==> config.mk <==
export PLATFORM = ihp-sg13g2
export DESIGN_NAME = fp8_add_pipe
export DESIGN_NICKNAME = d
export VERILOG_FILES = /design/src/rtl/nf_fp_pkg.sv /design/src/rtl/fp8_add_lane.sv /design/src/rtl/fp8_add_pipe.sv
export SDC_FILE = /design/constraint.sdc
export NUM_CORES = 1
export LEC_CHECK = 0
export BUFFER_PORTS_ARGS = -buffer_cell sg13g2_buf_2
export CAP_MARGIN = 20
export CORE_MARGIN = 17
export CORE_UTILIZATION = 45
export CTS_BUF_LIST = sg13g2_buf_4 sg13g2_buf_8
export DETAILED_ROUTE_END_ITERATION = 6
export PLACE_DENSITY_LB_ADDON = 0.1
export REMOVE_ABC_BUFFERS = 1
export SETUP_SLACK_MARGIN = 0.05
export SLEW_MARGIN = 30
export SYNTH_ARGS = -nofsm -noshare
export SYNTH_HDL_FRONTEND = slang
export SYNTH_SLANG_ARGS = --single-unit
==> constraint.sdc <==
create_clock -name clk -period 6.6 [get_ports clk]
set_clock_uncertainty 0.05 [all_clocks]
set_input_delay 0.66 -clock clk [delete_from_list [all_inputs] [get_ports clk]]
set_output_delay 0.66 -clock clk [all_outputs]
set_load 0.02 [all_outputs]
==> src/rtl/nf_fp_pkg.sv <==
// rtl/nf_fp_pkg.sv - shared small-float constants, flag layout and bias helper
package nf_fp_pkg;

    localparam int EXP_W_DEF = 4;
    localparam int MAN_W_DEF = 3;

    localparam logic [7:0] NAN_E4M3 = 8'h7F;
    localparam logic [7:0] MAX_E4M3 = 8'h7E;

    localparam int FLAG_NX = 0;
    localparam int FLAG_UF = 1;
    localparam int FLAG_OF = 2;
    localparam int FLAG_NV = 3;

    typedef logic [3:0] fp_flags_t;

    function automatic int bias(input int exp_w);
        return (1 << (exp_w - 1)) - 1;
    endfunction

endpackage

==> src/rtl/fp8_add_lane.sv <==
// rtl/fp8_add_lane.sv - one adder lane with its three stage registers
module fp8_add_lane
    import nf_fp_pkg::*;
#(
    parameter int EXP_W = EXP_W_DEF,
    parameter int MAN_W = MAN_W_DEF,
    parameter bit SAT   = 1'b1
) (
    input  logic                   clk,
    input  logic                   rst,
    input  logic                   adv,
    input  logic                   sub,
    input  logic [EXP_W+MAN_W:0]   a,
    input  logic [EXP_W+MAN_W:0]   b,
    output logic [EXP_W+MAN_W:0]   sum,
    output fp_flags_t              flags
);

    localparam int W     = 1 + EXP_W + MAN_W;
    localparam int SW    = MAN_W + 4;
    localparam int AW    = SW + 1;
    localparam int EW    = EXP_W + 2;
    localparam int SHMAX = MAN_W + 3;
    localparam logic [EW-1:0]    EMAX    = EW'((1 << EXP_W) - 1);
    localparam logic [W-1:0]     NAN_ENC = {1'b0, {(W-1){1'b1}}};
    localparam logic [MAN_W-1:0] MAX_MAN = {{(MAN_W-1){1'b1}}, 1'b0};

    logic          sb, a_nan, b_nan, a_ge_b;
    logic [W-2:0]  big_mag, small_mag;
    logic [EW-1:0] big_e, small_e, diff;
    logic [SW-1:0] big_ext, small_ext, small_al, mask;

    // Significands carry hidden bit plus three G/R/S positions below the LSB.
    always_comb begin
        sb        = b[W-1] ^ sub;
        a_nan     = &a[W-2:0];
        b_nan     = &b[W-2:0];
        a_ge_b    = a[W-2:0] >= b[W-2:0];
        big_mag   = a_ge_b ? a[W-2:0] : b[W-2:0];
        small_mag = a_ge_b ? b[W-2:0] : a[W-2:0];
        big_e     = (big_mag[W-2:MAN_W] == '0) ? EW'(1) : EW'(big_mag[W-2:MAN_W]);
        small_e   = (small_mag[W-2:MAN_W] == '0) ? EW'(1) : EW'(small_mag[W-2:MAN_W]);
        big_ext   = {|big_mag[W-2:MAN_W], big_mag[MAN_W-1:0], 3'b000};
        small_ext = {|small_mag[W-2:MAN_W], small_mag[MAN_W-1:0], 3'b000};
        diff      = big_e - small_e;
        mask      = ~({SW{1'b1}} << diff);
        if (diff >= EW'(SHMAX)) begin
            small_al = {{(SW-1){1'b0}}, |small_ext};
        end else begin
            small_al = (small_ext >> diff) | {{(SW-1){1'b0}}, |(small_ext & mask)};
        end
    end

    logic          s1_nan, s1_sign, s1_eff_sub;
    logic [EW-1:0] s1_exp;
    logic [SW-1:0] s1_big, s1_small;

    always_ff @(posedge clk) begin
        if (rst) begin
            s1_nan     <= 1'b0;
            s1_sign    <= 1'b0;
            s1_eff_sub <= 1'b0;
            s1_exp     <= '0;
            s1_big     <= '0;
            s1_small   <= '0;
        end else if (adv) begin
            s1_nan     <= a_nan | b_nan;
            s1_sign    <= a_ge_b ? a[W-1] : sb;
            s1_eff_sub <= a[W-1] ^ sb;
            s1_exp     <= big_e;
            s1_big     <= big_ext;
            s1_small   <= small_al;
        end
    end

    logic [AW-1:0] add_d;
    logic [EW-1:0] lz_d;

    always_comb begin
        if (s1_eff_sub) begin
            add_d = {1'b0, s1_big} - {1'b0, s1_small};
        end else begin
            add_d = {1'b0, s1_big} + {1'b0, s1_small};
        end
        lz_d = EW'(SW);
        for (int i = 0; i < SW; i++) begin
            if (add_d[i]) lz_d = EW'(SW - 1 - i);
        end
    end

    logic          s2_nan, s2_sign;
    logic [EW-1:0] s2_exp, s2_lz;
    logic [AW-1:0] s2_sum;

    // Exact cancellation of opposite-signed operands always yields +0.
    always_ff @(posedge clk) begin
        if (rst) begin
            s2_nan  <= 1'b0;
            s2_sign <= 1'b0;
            s2_exp  <= '0;
            s2_lz   <= '0;
            s2_sum  <= '0;
        end else if (adv) begin
            s2_nan  <= s1_nan;
            s2_sign <= (s1_eff_sub && add_d == '0) ? 1'b0 : s1_sign;
            s2_exp  <= s1_exp;
            s2_lz   <= lz_d;
            s2_sum  <= add_d;
        end
    end

    logic [EW-1:0]    sh, e1, e2;
    logic [SW-1:0]    norm;
    logic [MAN_W+1:0] mr;
    logic [MAN_W-1:0] mo;
    logic             inexact, up, ovf;
    logic [W-1:0]     res;
    fp_flags_t        fl;

    // Left shift stops at exponent 1 so tiny results land as subnormals.
    always_comb begin
        if (s2_sum[AW-1]) begin
            sh   = '0;
            norm = {s2_sum[AW-1:2], s2_sum[1] | s2_sum[0]};
            e1   = s2_exp + EW'(1);
        end else begin
            sh   = (s2_lz < s2_exp) ? s2_lz : s2_exp - EW'(1);
            norm = s2_sum[SW-1:0] << sh;
            e1   = s2_exp - sh;
        end
        inexact = |norm[2:0];
        up      = norm[2] & (norm[1] | norm[0] | norm[3]);
        mr      = {1'b0, norm[SW-1:3]} + (MAN_W+2)'(up);
        if (mr[MAN_W+1]) begin
            e2 = e1 + EW'(1);
            mo = '0;
        end else begin
            e2 = mr[MAN_W] ? e1 : '0;
            mo = mr[MAN_W-1:0];
        end
        ovf = (e2 > EMAX) || (e2 == EMAX && &mo);
        res = {s2_sign, e2[EXP_W-1:0], mo};
        fl  = '0;
        if (s2_nan) begin
            res          = NAN_ENC;
            fl[FLAG_NV]  = 1'b1;
        end else if (ovf) begin
            res          = SAT ? {s2_sign, EMAX[EXP_W-1:0], MAX_MAN} : NAN_ENC;
            fl[FLAG_OF]  = 1'b1;
            fl[FLAG_NX]  = 1'b1;
        end else begin
            fl[FLAG_UF]  = inexact & (e2 == '0);
            fl[FLAG_NX]  = inexact;
        end
    end

    always_ff @(posedge clk) begin
        if (rst) begin
            sum   <= '0;
            flags <= '0;
        end else if (adv) begin
            sum   <= res;
            flags <= fl;
        end
    end

endmodule

==> src/rtl/fp8_add_pipe.sv <==
// rtl/fp8_add_pipe.sv - multi-lane pipelined small-float adder with shared handshake
module fp8_add_pipe
    import nf_fp_pkg::*;
#(
    parameter int EXP_W = EXP_W_DEF,
    parameter int MAN_W = MAN_W_DEF,
    parameter int LANES = 4,
    parameter bit SAT   = 1'b1
) (
    input  logic                               clk,
    input  logic                               rst,
    input  logic                               in_valid,
    output logic                               in_ready,
    input  logic                               sub,
    input  logic [LANES*(1+EXP_W+MAN_W)-1:0]   a,
    input  logic [LANES*(1+EXP_W+MAN_W)-1:0]   b,
    output logic                               out_valid,
    input  logic                               out_ready,
    output logic [LANES*(1+EXP_W+MAN_W)-1:0]   sum,
    output logic [3:0]                         flags,
    input  logic                               flags_clr
);

    localparam int W = 1 + EXP_W + MAN_W;

    logic      v1, v2, v3, adv;
    fp_flags_t lane_fl [LANES];
    fp_flags_t beat_fl;

    // Whole pipe freezes when the output beat is held; no bubble collapsing.
    assign adv       = !v3 | out_ready;
    assign in_ready  = adv;
    assign out_valid = v3;

    always_ff @(posedge clk) begin
        if (rst) begin
            v1 <= 1'b0;
            v2 <= 1'b0;
            v3 <= 1'b0;
        end else if (adv) begin
            v1 <= in_valid;
            v2 <= v1;
            v3 <= v2;
        end
    end

    for (genvar i = 0; i < LANES; i++) begin : g_lane
        fp8_add_lane #(
            .EXP_W (EXP_W),
            .MAN_W (MAN_W),
            .SAT   (SAT)
        ) u_lane (
            .clk   (clk),
            .rst   (rst),
            .adv   (adv),
            .sub   (sub),
            .a     (a[i*W +: W]),
            .b     (b[i*W +: W]),
            .sum   (sum[i*W +: W]),
            .flags (lane_fl[i])
        );
    end

    always_comb begin
        beat_fl = '0;
        for (int i = 0; i < LANES; i++) begin
            beat_fl = beat_fl | lane_fl[i];
        end
    end

    always_ff @(posedge clk) begin
        if (rst) begin
            flags <= '0;
        end else begin
            flags <= (flags_clr ? 4'b0000 : flags) | ((out_valid && out_ready) ? beat_fl : 4'b0000);
        end
    end

endmodule

Yosys cells after proc, flatten, opt, wreduce, memory -nomap -nowiden --
Cells that the tools add are included.
Storage, ports and cells: register bits 223, bits of input ports 70, output and inout port bits 38, logic and storage cells 345
Operators by class: $add $sub $neg 32, magnitude comparators 16, eq/ne operators 4, shifts and indexed selects 12, mux-type cells 114, bitwise gates (word level) 49, reduce and logical (&&, ||, !) cells 62
Operator list (count):
- $mux 7 | 20
- $mux 6 | 16
- $mux 3 | 24
- $mux 8 | 8
- $reduce_and 7->1 | 8
- $reduce_or 7->1 | 8
- $add 6x1->6 const B | 8
- $sub 6x6->6 | 8
- $mux 4 | 10
- $add 7x7->8 | 4
- $logic_not 4->1 | 8
- $logic_not 8->1 | 4
- $reduce_or 4->1 | 8
- $sub 7x7->8 | 4
- $and 7x7->7 | 4
- $ge 7x7->1 | 4
- $mux 1 | 28
- $not 7->7 | 4
- $or 7x1->7 | 4
- $shl 7x6->7 | 4
- $shl 7x6->7 const A | 4
- $shr 7x6->7 | 4
- $eq 6x4->1 const B | 4
- $ge 6x3->1 const B | 4
- 15 further kinds | 87

Logic depth before layout (Yosys ltp) --
Gate-level depths: netlist (run 1).
word-level depth 15, depth in mapped cells 19, depth with buffers taken out 11

By module --
A second synthesis (run 1) with hierarchy kept.
Unflattened totals: cells, all modules 2591, area total of the unflattened synthesis 32807.9 µm²
Modules (own cells, without submodules):
- fp8_add_lane (g_lane[0].u_lane ...) | instances 3, cells each 624, area an instance 7899.4 µm², sequential area each 2302.5 µm²
- fp8_add_lane (g_lane[3].u_lane) | instances 1, cells each 687, area an instance 8516.3 µm², sequential area each 2302.5 µm²
- fp8_add_pipe | instances 1, cells each 32, area an instance 593.3 µm², sequential area each 342.9 µm²

Worst setup path after synthesis (run 1) --
No wires, ideal clock.
path type input -> register, from in a[4], to reg g_lane[0].u_lane.s1_small[1], arrival time 2.433 ns, path slack 3.991 ns, stages 17, path buffers 6, cells stage by stage buf_8 nand2b_1 buf_4 nand3_1 buf_2 nor4_2 buf_4 nor3_1 buf_4 mux2_1 nor2b_1 buf_4 mux2_2 nor4_1 a22oi_1 or3_1 a21oi_1
On the way: longest elaborated chain between the ends 8, elaborated cells between the ends (all ways) 13
RTL lines:
- start, declared | RTL line fp8_add_pipe.sv:15 | input logic [LANES*(1+EXP_W+MAN_W)-1:0] a,
- $ge 7x7->1 | RTL line fp8_add_lane.sv:38 | a_ge_b = a[W-2:0] >= b[W-2:0];
- $mux 7 (on tied branches) | RTL line fp8_add_lane.sv:39, fp8_add_lane.sv:40
- $logic_not 4->1 (on tied branches) | RTL line fp8_add_lane.sv:41, fp8_add_lane.sv:42
- $mux 4 (on tied branches) | RTL line fp8_add_lane.sv:41, fp8_add_lane.sv:42
- $sub 6x6->6 | RTL line fp8_add_lane.sv:45 | diff = big_e - small_e;
- $shr 7x6->7 | RTL line fp8_add_lane.sv:50 | small_al = (small_ext >> diff) | {{(SW-1){1'b0}}, |(small_ext & mask)};
- $or 7x1->7 | RTL line fp8_add_lane.sv:50
- $mux 7 (*) | RTL line fp8_add_lane.sv:47 | if (diff >= EW'(SHMAX)) begin
- end signal, assigned | RTL line fp8_add_lane.sv:72 | s1_small <= small_al;
- end, declared | RTL line fp8_add_lane.sv:56 | logic [SW-1:0] s1_big, s1_small;
Every way passes the cells marked *; elsewhere a longest branch is shown, timed or not. A chain may end at the register's enable or synchronous reset.

Worst setup path after layout (run 1) --
from reg g_lane[2].u_lane.s2_exp[1], to reg g_lane[2].u_lane.flags[2]
On the way: longest elaborated chain between the ends 15, elaborated cells between the ends (all ways) 23
RTL lines:
- start, declared | RTL line fp8_add_lane.sv:92 | logic [EW-1:0] s2_exp, s2_lz;
- start signal, assigned | RTL line fp8_add_lane.sv:106 | s2_exp <= s1_exp;
- parallel branches: the longest is 12 deep, another holds $sub 6x1->6
- $logic_or 1x1->1 (*) | RTL line fp8_add_lane.sv:141 | ovf = (e2 > EMAX) || (e2 == EMAX && &mo);
- $mux 1 (*) | RTL line fp8_add_lane.sv:147 | end else if (ovf) begin
- $mux 3 (*) | RTL line fp8_add_lane.sv:144 | if (s2_nan) begin
- end signal, assigned | RTL line fp8_add_lane.sv:163 | flags <= fl;
- end, declared | RTL line fp8_add_lane.sv:16 | output fp_flags_t flags
Mark *: on every way between the ends.

==> results.json, run 1 <==
{
  "wl_metal3_mm": 31.3,
  "drtIter0Drc": 1428,
  "dr_wl_metal4_mm": 3.05,
  "clk_latency_ns": 0.32,
  "synthMuxAreaShare_pct": 4.89,
  "drc": 1,
  "outcome": "complete, but fails checks",
  "post-dp-hpwl_mm": 58.6,
  "crit_fanout": 8,
  "gp_congestion": 0.527,
  "wl_metal2_mm": 39.1,
  "wl_mm": 73.4,
  "min_from": "g_lane[3].u_lane.flags[1]",
  "tritoncts": "done",
  "holdPathEnd": "g_lane[3].u_lane.flags[1]",
  "finalCriticalPeriod_ns": 2.85,
  "endpoint_kind": "flip-flop",
  "holdBufCountCts": 0,
  "cts_htree_levels": 5,
  "first_pass_iters": 7,
  "dieArea_um2": 95800,
  "clkTransAtPathRegs_ns": 0.03,
  "area_growth_pct": 3.11,
  "crit_path_top_delay_cell": "nand4_1",
  "fanout_violations": 1,
  "cts_sinks": 195,
  "worstMarginPinSlew_ns": 0.640,
  "yosysWarnings": 1,
  "ys_dominant_reg_cell": "dfrbpq_1",
  "vias": 18500,
  "r2r_start": "g_lane[2].u_lane.s2_exp[1]",
  "synth_compound_area_share_pct": 19.7,
  "setup_ws_ns": 3.75,
  "irDropWorstVdd_mv": 2.65,
  "synth-seq-cells": 195,
  "antenna_cells": 0,
  "setup_viol_count_final": 0,
  "cts-resized-gates": 0,
  "drive_above_1_share_pct": 7.46,
  "crit_type": "flip-flop to flip-flop",
  "holdPathStages": 2,
  "slew_headroom_pct": 74.5,
  "yosys.area_share.simple_pct": 31.4,
  "post-cts-setup-buffers": 0,
  "num-fill-cells": 4685,
  "reg2reg_to": "g_lane[2].u_lane.flags[2]",
  "wl_per_cell_um": 25.7,
  "powerDensity_nw_per_um2": 108,
  "violations": "design-rule violations, max-fanout violations",
  "synth_cell_types": 40,
  "overflow": 0,
  "finalHoldViolations": 0,
  "chipHeight_um": 310,
  "synth_comb_area_leader": "simple AND/OR/NAND/NOR gates",
  "final_nets": 2923,
  "cts_made_buffers": 49,
  "fp-row-count": 72,
  "clockRootBuffer": "buf_8",
  "required_ns": 6.73,
  "fp.dieW_um": 310,
  "fmax_ghz": 0.350,
  "min_period_over_period_pct": 43.2,
  "maxSlewViolCount": 0,
  "ant_nets": 0,
  "coreArea_um2": 74900,
  "leakage_uw": 2.60,
  "grt_max_degree": 17,
  "crit_top_cell": "buf_1",
  "min_path_type": "flip-flop to flip-flop",
  "io-pin-count": 108,
  "timing.reg2reg.setup_slack_ns": 3.75,
  "yosysSeqAreaShare_pct": 28.0,
  "cap_violations": 0,
  "grt.total_usage_pct": 9.92,
  "cp_cell_sequence": "buf_1 > nor2_1 > a21o_1 > a221oi_1 > buf_1 > nor2b_1 > nand2b_1 > a22oi_1 > nand4_1 > nor4_2 > or3_1 > a21oi_1 > o21ai_1",
  "vias_per_cell": 6.48,
  "syn-instance-count": 2710,
  "grt_pass1_wl_mm": 116,
  "synth-xor-area-share_pct": 3.61,
  "start_kind": "flip-flop",
  "dp_slack_ns": 3.46,
  "start_util_pct": 45.7,
  "rr_worst_depth": 13,
  "grt_pass1_vias": 18100,
  "design_area_um2": 35200,
  "cts_buffer_depth": 3,
  "postPlaceCellArea_um2": 34100,
  "syn_area_um2": 34200,
  "arrival_ns": 2.98,
  "antenna_found_initial": 0,
  "rsz0062_at_grt": "no",
  "slowest_delay_ns": 0.38,
  "post-route-util_pct": 47.1,
  "port_buffers": 107,
  "well_tap_count": 0,
  "syn_area_per_cell_um2": 12.6
}
==> logic make-up after synthesis <==
| logic type | Yosys count |
|---|---|
| flops | 195 |
| compound gates | 659 |
| simple gates | 1209 |
| xor+xnor | 85 |
| buf+inv | 477 |
| other cells | 1 |
| mux | 84 |
==> synth_stat cells, types with 3 or more instances <==
| cell | count | share of area (%) |
|---|---|---|
| nand2b_2 | 7 | 0.30 |
| xnor2_1 | 61 | 2.6 |
| and2_1 | 66 | 1.8 |
| buf_2 | 59 | 1.6 |
| nor2b_2 | 3 | 0.11 |
| buf_8 | 29 | 2.0 |
| xor2_1 | 24 | 1.0 |
| nand4_1 | 27 | 0.86 |
| nand2_2 | 8 | 0.25 |
| or2_1 | 31 | 0.82 |
| nand3_1 | 79 | 2.1 |
| nor2_1 | 280 | 5.9 |
| mux2_1 | 73 | 3.9 |
| nor2b_1 | 70 | 1.9 |
| mux4_1 | 7 | 0.78 |
| a22oi_1 | 49 | 1.6 |
| inv_2 | 4 | 0.085 |
| or4_1 | 10 | 0.42 |
| nand3b_1 | 26 | 0.97 |
| buf_4 | 54 | 2.3 |
| a21oi_2 | 7 | 0.30 |
| o21ai_1 | 226 | 6.0 |
| nor2_2 | 3 | 0.096 |
| or3_1 | 27 | 1.0 |
| dfrbpq_1 | 195 | 28 |
| buf_1 | 241 | 5.1 |
| a21oi_1 | 248 | 6.6 |
| a221oi_1 | 84 | 3.6 |
| mux2_2 | 4 | 0.23 |
| and3_1 | 15 | 0.56 |
| nor3_1 | 119 | 3.2 |
| nor4_2 | 12 | 0.76 |
| a21o_1 | 45 | 1.7 |
| and4_1 | 11 | 0.47 |
| nor4_1 | 33 | 1.1 |
| nand2b_1 | 97 | 2.6 |
| inv_1 | 90 | 1.4 |
| nand2_1 | 276 | 5.9 |
| nor3_2 | 9 | 0.43 |
==> power breakdown <==
group          switching [uW]  total (uW)  internal (uW)
registers                97.4        1850           1750
logic                     625        1060            437
clock network             350         898            546
total                    1070        3810           2740
==> flip-flops by register name, summed over array words and instances (netlist names), 12 cells and up <==
register and flops:
g_lane.u_lane.s2_sum 32, g_lane.u_lane.sum 32, g_lane.u_lane.s1_small 28, g_lane.u_lane.flags 16
g_lane.u_lane.s1_big 16, g_lane.u_lane.s1_exp 16, g_lane.u_lane.s2_exp 16, g_lane.u_lane.s2_lz 12
==> layer usage <==
metal	track usage, %	part of all wire [%]	up-vias
Metal1	-	-	9431
Metal2	25.1	53	8496
Metal3	15.4	43	551
Metal4	0.160	4.2	6
Metal5	0	0.061	-
==> worst max path at each step <==
stage                                              end                  startpoint  slack (ns)  depth (start not counted)
after floorplan              g_lane[1].u_lane.flags[1]                   out_ready       -1.24                          5
after global placement    g_lane[3].u_lane.s1_small[3]                       b[28]        3.56                         12
after detailed placement  g_lane[3].u_lane.s1_small[4]                       b[28]        3.46                         12
after CTS                    g_lane[2].u_lane.flags[2]  g_lane[2].u_lane.s2_exp[1]        3.74                         13
after global routing         g_lane[1].u_lane.flags[1]   g_lane[1].u_lane.s2_lz[1]        3.49                         12
final                        g_lane[2].u_lane.flags[2]  g_lane[2].u_lane.s2_exp[1]        3.75                         13
==> placed cells by master (no fill, tap or decap), types with 24 or more instances in the layout <==
cell type / Yosys / routed
a21o_1: 45 / 45
a21oi_1: 248 / 248
buf_8: 29 / 49
nand2_1: 276 / 276
xor2_1: 24 / 24
inv_1: 90 / 93
buf_2: 59 / 107
and2_1: 66 / 66
nand3b_1: 26 / 26
buf_1: 241 / 174
nand4_1: 27 / 27
dfrbpq_1: 195 / 195
tiehi: 1 / 195
mux2_1: 73 / 73
nor2b_1: 70 / 70
a221oi_1: 84 / 84
a22oi_1: 49 / 49
nor2_1: 280 / 280
nor4_1: 33 / 33
nor3_1: 119 / 119
o21ai_1: 226 / 226
xnor2_1: 61 / 61
or3_1: 27 / 27
or2_1: 31 / 31
nand3_1: 79 / 79
nand2b_1: 97 / 97
==> final cells by class <==
| cell class | instances | area, um2 | share of cell area [%] |
|---|---|---|---|
| clock buffers | 49 | 1160 | 3.28 |
| clock inverters | 3 | 16.3 | 0.0463 |
| inverters | 94 | 519 | 1.47 |
| multi-input cells | 2037 | 20300 | 57.7 |
| flip-flops and latches | 195 | 9550 | 27.1 |
| tie cells | 195 | 1420 | 4.02 |
| repair buffers | 281 | 2230 | 6.34 |
==> through the flow <==
step           power [uW]  hold WS [ns]  setup TNS [ns]  std cells
4_1_cts              3820         0.240               0       2854
6_report             3810         0.241               0       2854
2_1_floorplan        2620         0.212          -58.98       2521
5_1_grt              4020         0.256               0       2854
3_3_place_gp         2900         0.225               0       2802
3_5_place_dp         2920         0.231               0       2802
==> worst max-delay path: cells and delay by family (launching register included) <==
kind            cells  cell delay (ns)
flops               1             0.29
buf+inv             2             0.43
simple gates        6             1.15
compound gates      5             0.78
No activity file was read; power rests on OpenSTA's default activity.
==> run 2, diff against run 1 <==
==> constraint.sdc (replaced) <==
create_clock -name clk -period 2.3 [get_ports clk]
set_clock_uncertainty 0.05 [all_clocks]
set_input_delay 0.23 -clock clk [delete_from_list [all_inputs] [get_ports clk]]
set_output_delay 0.23 -clock clk [all_outputs]
set_load 0.02 [all_outputs]
==> run 2 against run 1 <==
Against the previous run:
- the flow finishes with violations (max-fanout violations)
- combinational power rose to 3.1 times the previous value
- die area unchanged
- cell area up 5.5%
- utilization up 2.6 points
- global-route usage about the same
- sequential share of layout area down 1.3 points
- via count up 3.3%
- clock power rose to 2.9 times the previous value
- final cell count up 7.0%
- largest power group unchanged
==> results.json, run 2 (synthesized netlist as in run 1, its figures left out) <==
{
  "fp-row-count": 72,
  "setup_viol_count_final": 0,
  "tritoncts": "done",
  "min_path_type": "input pin to flip-flop",
  "post-dp-hpwl_mm": 59.1,
  "cts_made_buffers": 49,
  "antenna_found_initial": 0,
  "endpoint_kind": "flip-flop",
  "start_util_pct": 45.7,
  "coreArea_um2": 74900,
  "worstMarginPinSlew_ns": 0.446,
  "holdBufCountCts": 0,
  "outcome": "complete, but fails checks",
  "slew_headroom_pct": 82.2,
  "worstSetupStartpoint": "g_lane[1].u_lane.s2_lz[2]",
  "crit_fanout": 8,
  "wl_per_cell_um": 24.3,
  "ant_nets": 0,
  "port_buffers": 107,
  "cap_violations": 0,
  "overflow": 0,
  "wl_mm": 74.2,
  "post-route-util_pct": 49.7,
  "fin_tns_setup_ns": 0,
  "finalCriticalPeriod_ns": 2.22,
  "gp_congestion": 0.516,
  "grt_max_degree": 17,
  "grt_pass1_wl_mm": 117,
  "cts_buffer_depth": 3,
  "grt_pass1_vias": 18500,
  "crit_type": "flip-flop to flip-flop",
  "drtIter0Drc": 1365,
  "irDropWorstVdd_mv": 7.58,
  "cts_htree_levels": 5,
  "clk_latency_ns": 0.32,
  "min_period_over_period_pct": 96.4,
  "finalHoldViolations": 0,
  "setup_ws_ns": 0.0830,
  "first_pass_iters": 7,
  "power_uw": 11200,
  "powerDensity_nw_per_um2": 302,
  "grt.total_usage_pct": 9.87,
  "dieArea_um2": 95800,
  "drive_above_1_share_pct": 10.5,
  "leakage_uw": 2.49,
  "antenna_cells": 0,
  "fanout_violations": 1,
  "chipHeight_um": 310,
  "dr_wl_metal4_mm": 3.36,
  "io-pin-count": 108,
  "clockRootBuffer": "buf_8",
  "min_from": "in_valid",
  "dp_slack_ns": -0.0658,
  "wl_metal2_mm": 40.4,
  "violations": "max-fanout violations",
  "fmax_ghz": 0.451,
  "final_cell_mix": "buf_1 (325), nor2_1 (277), nand2_1 (274)",
  "area_growth_pct": 8.76,
  "start_kind": "flip-flop",
  "cts_sinks": 195,
  "wl_metal3_mm": 30.4,
  "r2r_start": "g_lane[1].u_lane.s2_lz[2]",
  "fp.dieW_um": 310,
  "vias_per_cell": 6.25,
  "arrival_ns": 2.37,
  "maxSlewViolCount": 0,
  "mostFrequentLayoutCell": "buf_1",
  "clkTransAtPathRegs_ns": 0.03,
  "final_nets": 3123,
  "rsz0062_at_grt": "yes",
  "reg_top3": "g_lane.u_lane.s2_sum: 32 flops, g_lane.u_lane.sum: 32 flops, g_lane.u_lane.s1_small: 28 flops",
  "drc": 0,
  "required_ns": 2.45,
  "well_tap_count": 0,
  "vias": 19100
}
==> run 2: cell count changes in the layout (fill, tap and decap cells not counted), sizes merged <==
| cell | before | now |
|---|---|---|
| buf | 330 | 530 |
==> run 2: power by group <==
group	switching [uW]	total, uW	internal, uW
clock	1010	2580	1570
combinational	1880	3320	1440
sequential	272	5310	5040
==> run 2: final cells by class <==
class | count | area (um2)
clock inverters | 3 | 16.3
multi-input cells | 2037 | 20500
inverters | 94 | 521
fillers | 4623 | 37700
flip-flops and latches | 195 | 9580
clock buffers | 49 | 1160
repair buffers | 481 | 3940
tie cells | 195 | 1420
==> run 2: what timing repair did <==
item	CTS	global route
endpoints found under the setup margin	15	40
setup buffers	14	63
pin swaps	12	64
resized for setup	12	78
==> run 2: worst max-delay path, stage by stage (launching register included) <==
cell and delay (ns):
dfrbpq_2 0.21, nand2b_2 0.11, nand3_1 0.10, a221oi_1 0.25, buf_8 0.14, and2_1 0.11
a22oi_1 0.09, a221oi_1 0.22, o21ai_1 0.12, buf_8 0.11, buf_8 0.08, o21ai_1 0.11
nand4_1 0.15, nor4_2 0.11, a21o_1 0.13
==> run 2: final timing paths <==
check | end | slack, ns | depth (start not counted)
max | g_lane[1].u_lane.flags[1] | 0.08 | 14
min | v1 | 0.05 | 3
max reg2reg | g_lane[1].u_lane.flags[1] | 0.08 | 14
min reg2reg | g_lane[0].u_lane.s2_sign | 0.24 | 2
==> run 2: metrics by stage <==
stage                     hold slack [ns]  cell area (um2)  instances
after global placement              0.224            35100       2926
after CTS                         0.00887            36400       2992
final                              0.0473            37200       3054
after detailed placement            0.232            35100       2926
after floorplan                     0.212            31800       2521
after global routing             0.000236            37200       3054
==> run 2: layer usage <==
metal	vias up	part of all wire (%)	GRT usage (%)
Metal1	9857	-	-
Metal2	8662	54	25.3
Metal3	571	41	14.8
Metal4	4	4.5	0.413
Metal5	-	0.032	0
==> run 3, diff against run 2 <==
==> constraint.sdc (replaced) <==
create_clock -name clk -period 2.7 [get_ports clk]
set_clock_uncertainty 0.05 [all_clocks]
set_input_delay 0.27 -clock clk [delete_from_list [all_inputs] [get_ports clk]]
set_output_delay 0.27 -clock clk [all_outputs]
set_load 0.02 [all_outputs]
==> run 3 against run 2 <==
Against the previous run:
- the run still ends with max-fanout violations unresolved
- flip-flop and latch count did not move
- critical path depth did not move
- non-clock buffer count fell by 166
- critical path type unchanged
- critical endpoint unchanged
- largest cell class unchanged
- largest power group unchanged
==> results.json, run 3 (synthesized netlist as in run 1, its figures left out) <==
{
  "start_kind": "flip-flop",
  "antenna_found_initial": 0,
  "clkTransAtPathRegs_ns": 0.03,
  "grt_max_degree": 17,
  "irDropWorstVdd_mv": 7.19,
  "r2r_start": "g_lane[1].u_lane.s2_lz[2]",
  "endpoint_kind": "flip-flop",
  "grt.total_usage_pct": 9.70,
  "grt_pass1_vias": 18000,
  "cts_sinks": 195,
  "fp-row-count": 72,
  "port_buffers": 107,
  "wl_per_cell_um": 24.9,
  "setup_ws_ns": 0.238,
  "cts_htree_levels": 5,
  "arrival_ns": 2.61,
  "drive_above_1_share_pct": 7.86,
  "fp.dieW_um": 310,
  "ant_nets": 0,
  "fmax_ghz": 0.406,
  "area_growth_pct": 3.98,
  "cp_cell_sequence": "nand2b_1 > and2_1 > a221oi_1 > buf_1 > and2_1 > a22oi_1 > a221oi_1 > o21ai_1 > buf_8 > buf_1 > o21ai_1 > nand4_1 > nor4_2 > a21o_1",
  "post-dp-hpwl_mm": 57.5,
  "finalCriticalPeriod_ns": 2.46,
  "multi_input_area_um2": 20400,
  "final_cell_mix": "nor2_1 (278), nand2_1 (276), a21oi_1 (248)",
  "powerDensity_nw_per_um2": 262,
  "cp_top_family": "compound AO/OA/AOI/OAI gates",
  "first_pass_iters": 6,
  "well_tap_count": 0,
  "overflow": 0,
  "num-fill-cells": 4734,
  "dp_slack_ns": 0.112,
  "vias_per_cell": 6.42,
  "chipHeight_um": 310,
  "tritoncts": "done",
  "leakage_uw": 2.57,
  "seqCellArea_um2": 9550,
  "finalHoldViolations": 0,
  "instances_no_fill": 2888,
  "drc": 0,
  "wl_mm": 72.0,
  "dieArea_um2": 95800,
  "post-route-util_pct": 47.5,
  "clk_latency_ns": 0.32,
  "vias": 18500,
  "reg2reg_to": "g_lane[1].u_lane.flags[1]",
  "violations": "max-fanout violations",
  "fanout_violations": 1,
  "slowest_delay_ns": 0.23,
  "required_ns": 2.85,
  "holdBufCountCts": 0,
  "holdPathStages": 3,
  "holdPathEnd": "v1",
  "worstMarginPinSlew_ns": 0.477,
  "coreArea_um2": 74900,
  "crit_type": "flip-flop to flip-flop",
  "crit_path_top_delay_cell": "dfrbpq_1",
  "rr_worst_depth": 14,
  "antenna_cells": 0,
  "start_util_pct": 45.7,
  "cap_violations": 0,
  "cts_buffer_depth": 3,
  "timing.reg2reg.setup_slack_ns": 0.24,
  "maxSlewViolCount": 0,
  "rsz0062_at_grt": "yes",
  "min_from": "in_valid",
  "post-place-cells": 2828,
  "drtIter0Drc": 1265,
  "setup_viol_count_final": 0,
  "outcome": "complete, but fails checks",
  "cts_made_buffers": 49,
  "min_period_over_period_pct": 91.2,
  "clockRootBuffer": "buf_8",
  "final_nets": 2957,
  "gp_congestion": 0.526,
  "slew_headroom_pct": 81.0,
  "mostFrequentLayoutCell": "nor2_1",
  "grt_pass1_wl_mm": 114,
  "min_path_type": "input pin to flip-flop",
  "io-pin-count": 108,
  "cp_num_buf_inv": 3,
  "crit_fanout": 7,
  "reg_top3": "g_lane.u_lane.s2_sum: 32 flops, g_lane.u_lane.sum: 32 flops, g_lane.u_lane.s1_small: 28 flops"
}
-- run 3: changes by cell type in the layout (fill, tap and decap cells not counted), sizes merged --
cell	change
buf	-166
-- run 3: what timing repair did --
| action | 4_1_cts | 5_1_grt |
|---|---|---|
| endpoints found under the setup margin | 0 | 26 |
| gates resized for setup | 0 | 4 |
| setup buffers | 0 | 8 |
-- run 3: worst max-delay path by stage --
stage	from	endpoint	slack, ns	cells past startpoint
floorplan	out_valid	g_lane[1].u_lane.flags[1]	-4.99	5
global placement	b[13]	g_lane[1].u_lane.s1_small[0]	0.19	15
detailed placement	g_lane[1].u_lane.s2_lz[2]	g_lane[1].u_lane.sum[5]	0.11	12
CTS	g_lane[1].u_lane.s2_lz[2]	g_lane[1].u_lane.flags[1]	0.08	13
global route	g_lane[2].u_lane.s2_exp[1]	g_lane[2].u_lane.sum[3]	0.02	16
finish	g_lane[1].u_lane.s2_lz[2]	g_lane[1].u_lane.flags[1]	0.24	14
-- run 3: cell type report --
| class | count | area share (%) |
|---|---|---|
| multi-input combinational | 2037 | 57.3 |
| clock inverter | 3 | 0.0460 |
| sequential | 195 | 26.9 |
| tie | 195 | 3.98 |
| clock buffer | 49 | 3.25 |
| inverter | 94 | 1.46 |
| timing repair buffer | 315 | 7.09 |
-- run 3: report_power, final --
part	total (uW)	switching [uW]	internal (uW)
Clock	2190	854	1330
Sequential	4520	235	4290
Combinational	2610	1520	1090
Total	9320	2610	6710
-- run 3: stage by stage --
stage | TNS (ns) | power (uW) | hold WS, ns | cell area, um2
after floorplan | -722.78 | 6410 | 0.212 | 31800
after global placement | 0 | 7090 | 0.223 | 34300
after detailed placement | 0 | 7140 | 0.236 | 34300
after CTS | 0 | 9350 | 0.0419 | 35400
after global routing | 0 | 9830 | 0.0458 | 35500
final | 0 | 9320 | 0.0829 | 35500
-- run 3: per-layer routing --
layer	track usage [%]	wire length [um]	vias to the layer above	part of all wire, %
Metal1	-	-	9516	-
Metal5	0	6	-	0.0083
Metal3	14.5	30000	512	42
Metal4	0.0888	2820	2	3.9
Metal2	25.2	39100	8518	54
-- run 3: tightest hold or removal path: stages --
cell,delay [ns]
buf_2,0.06
nand2_1,0.03
a21oi_1,0.05
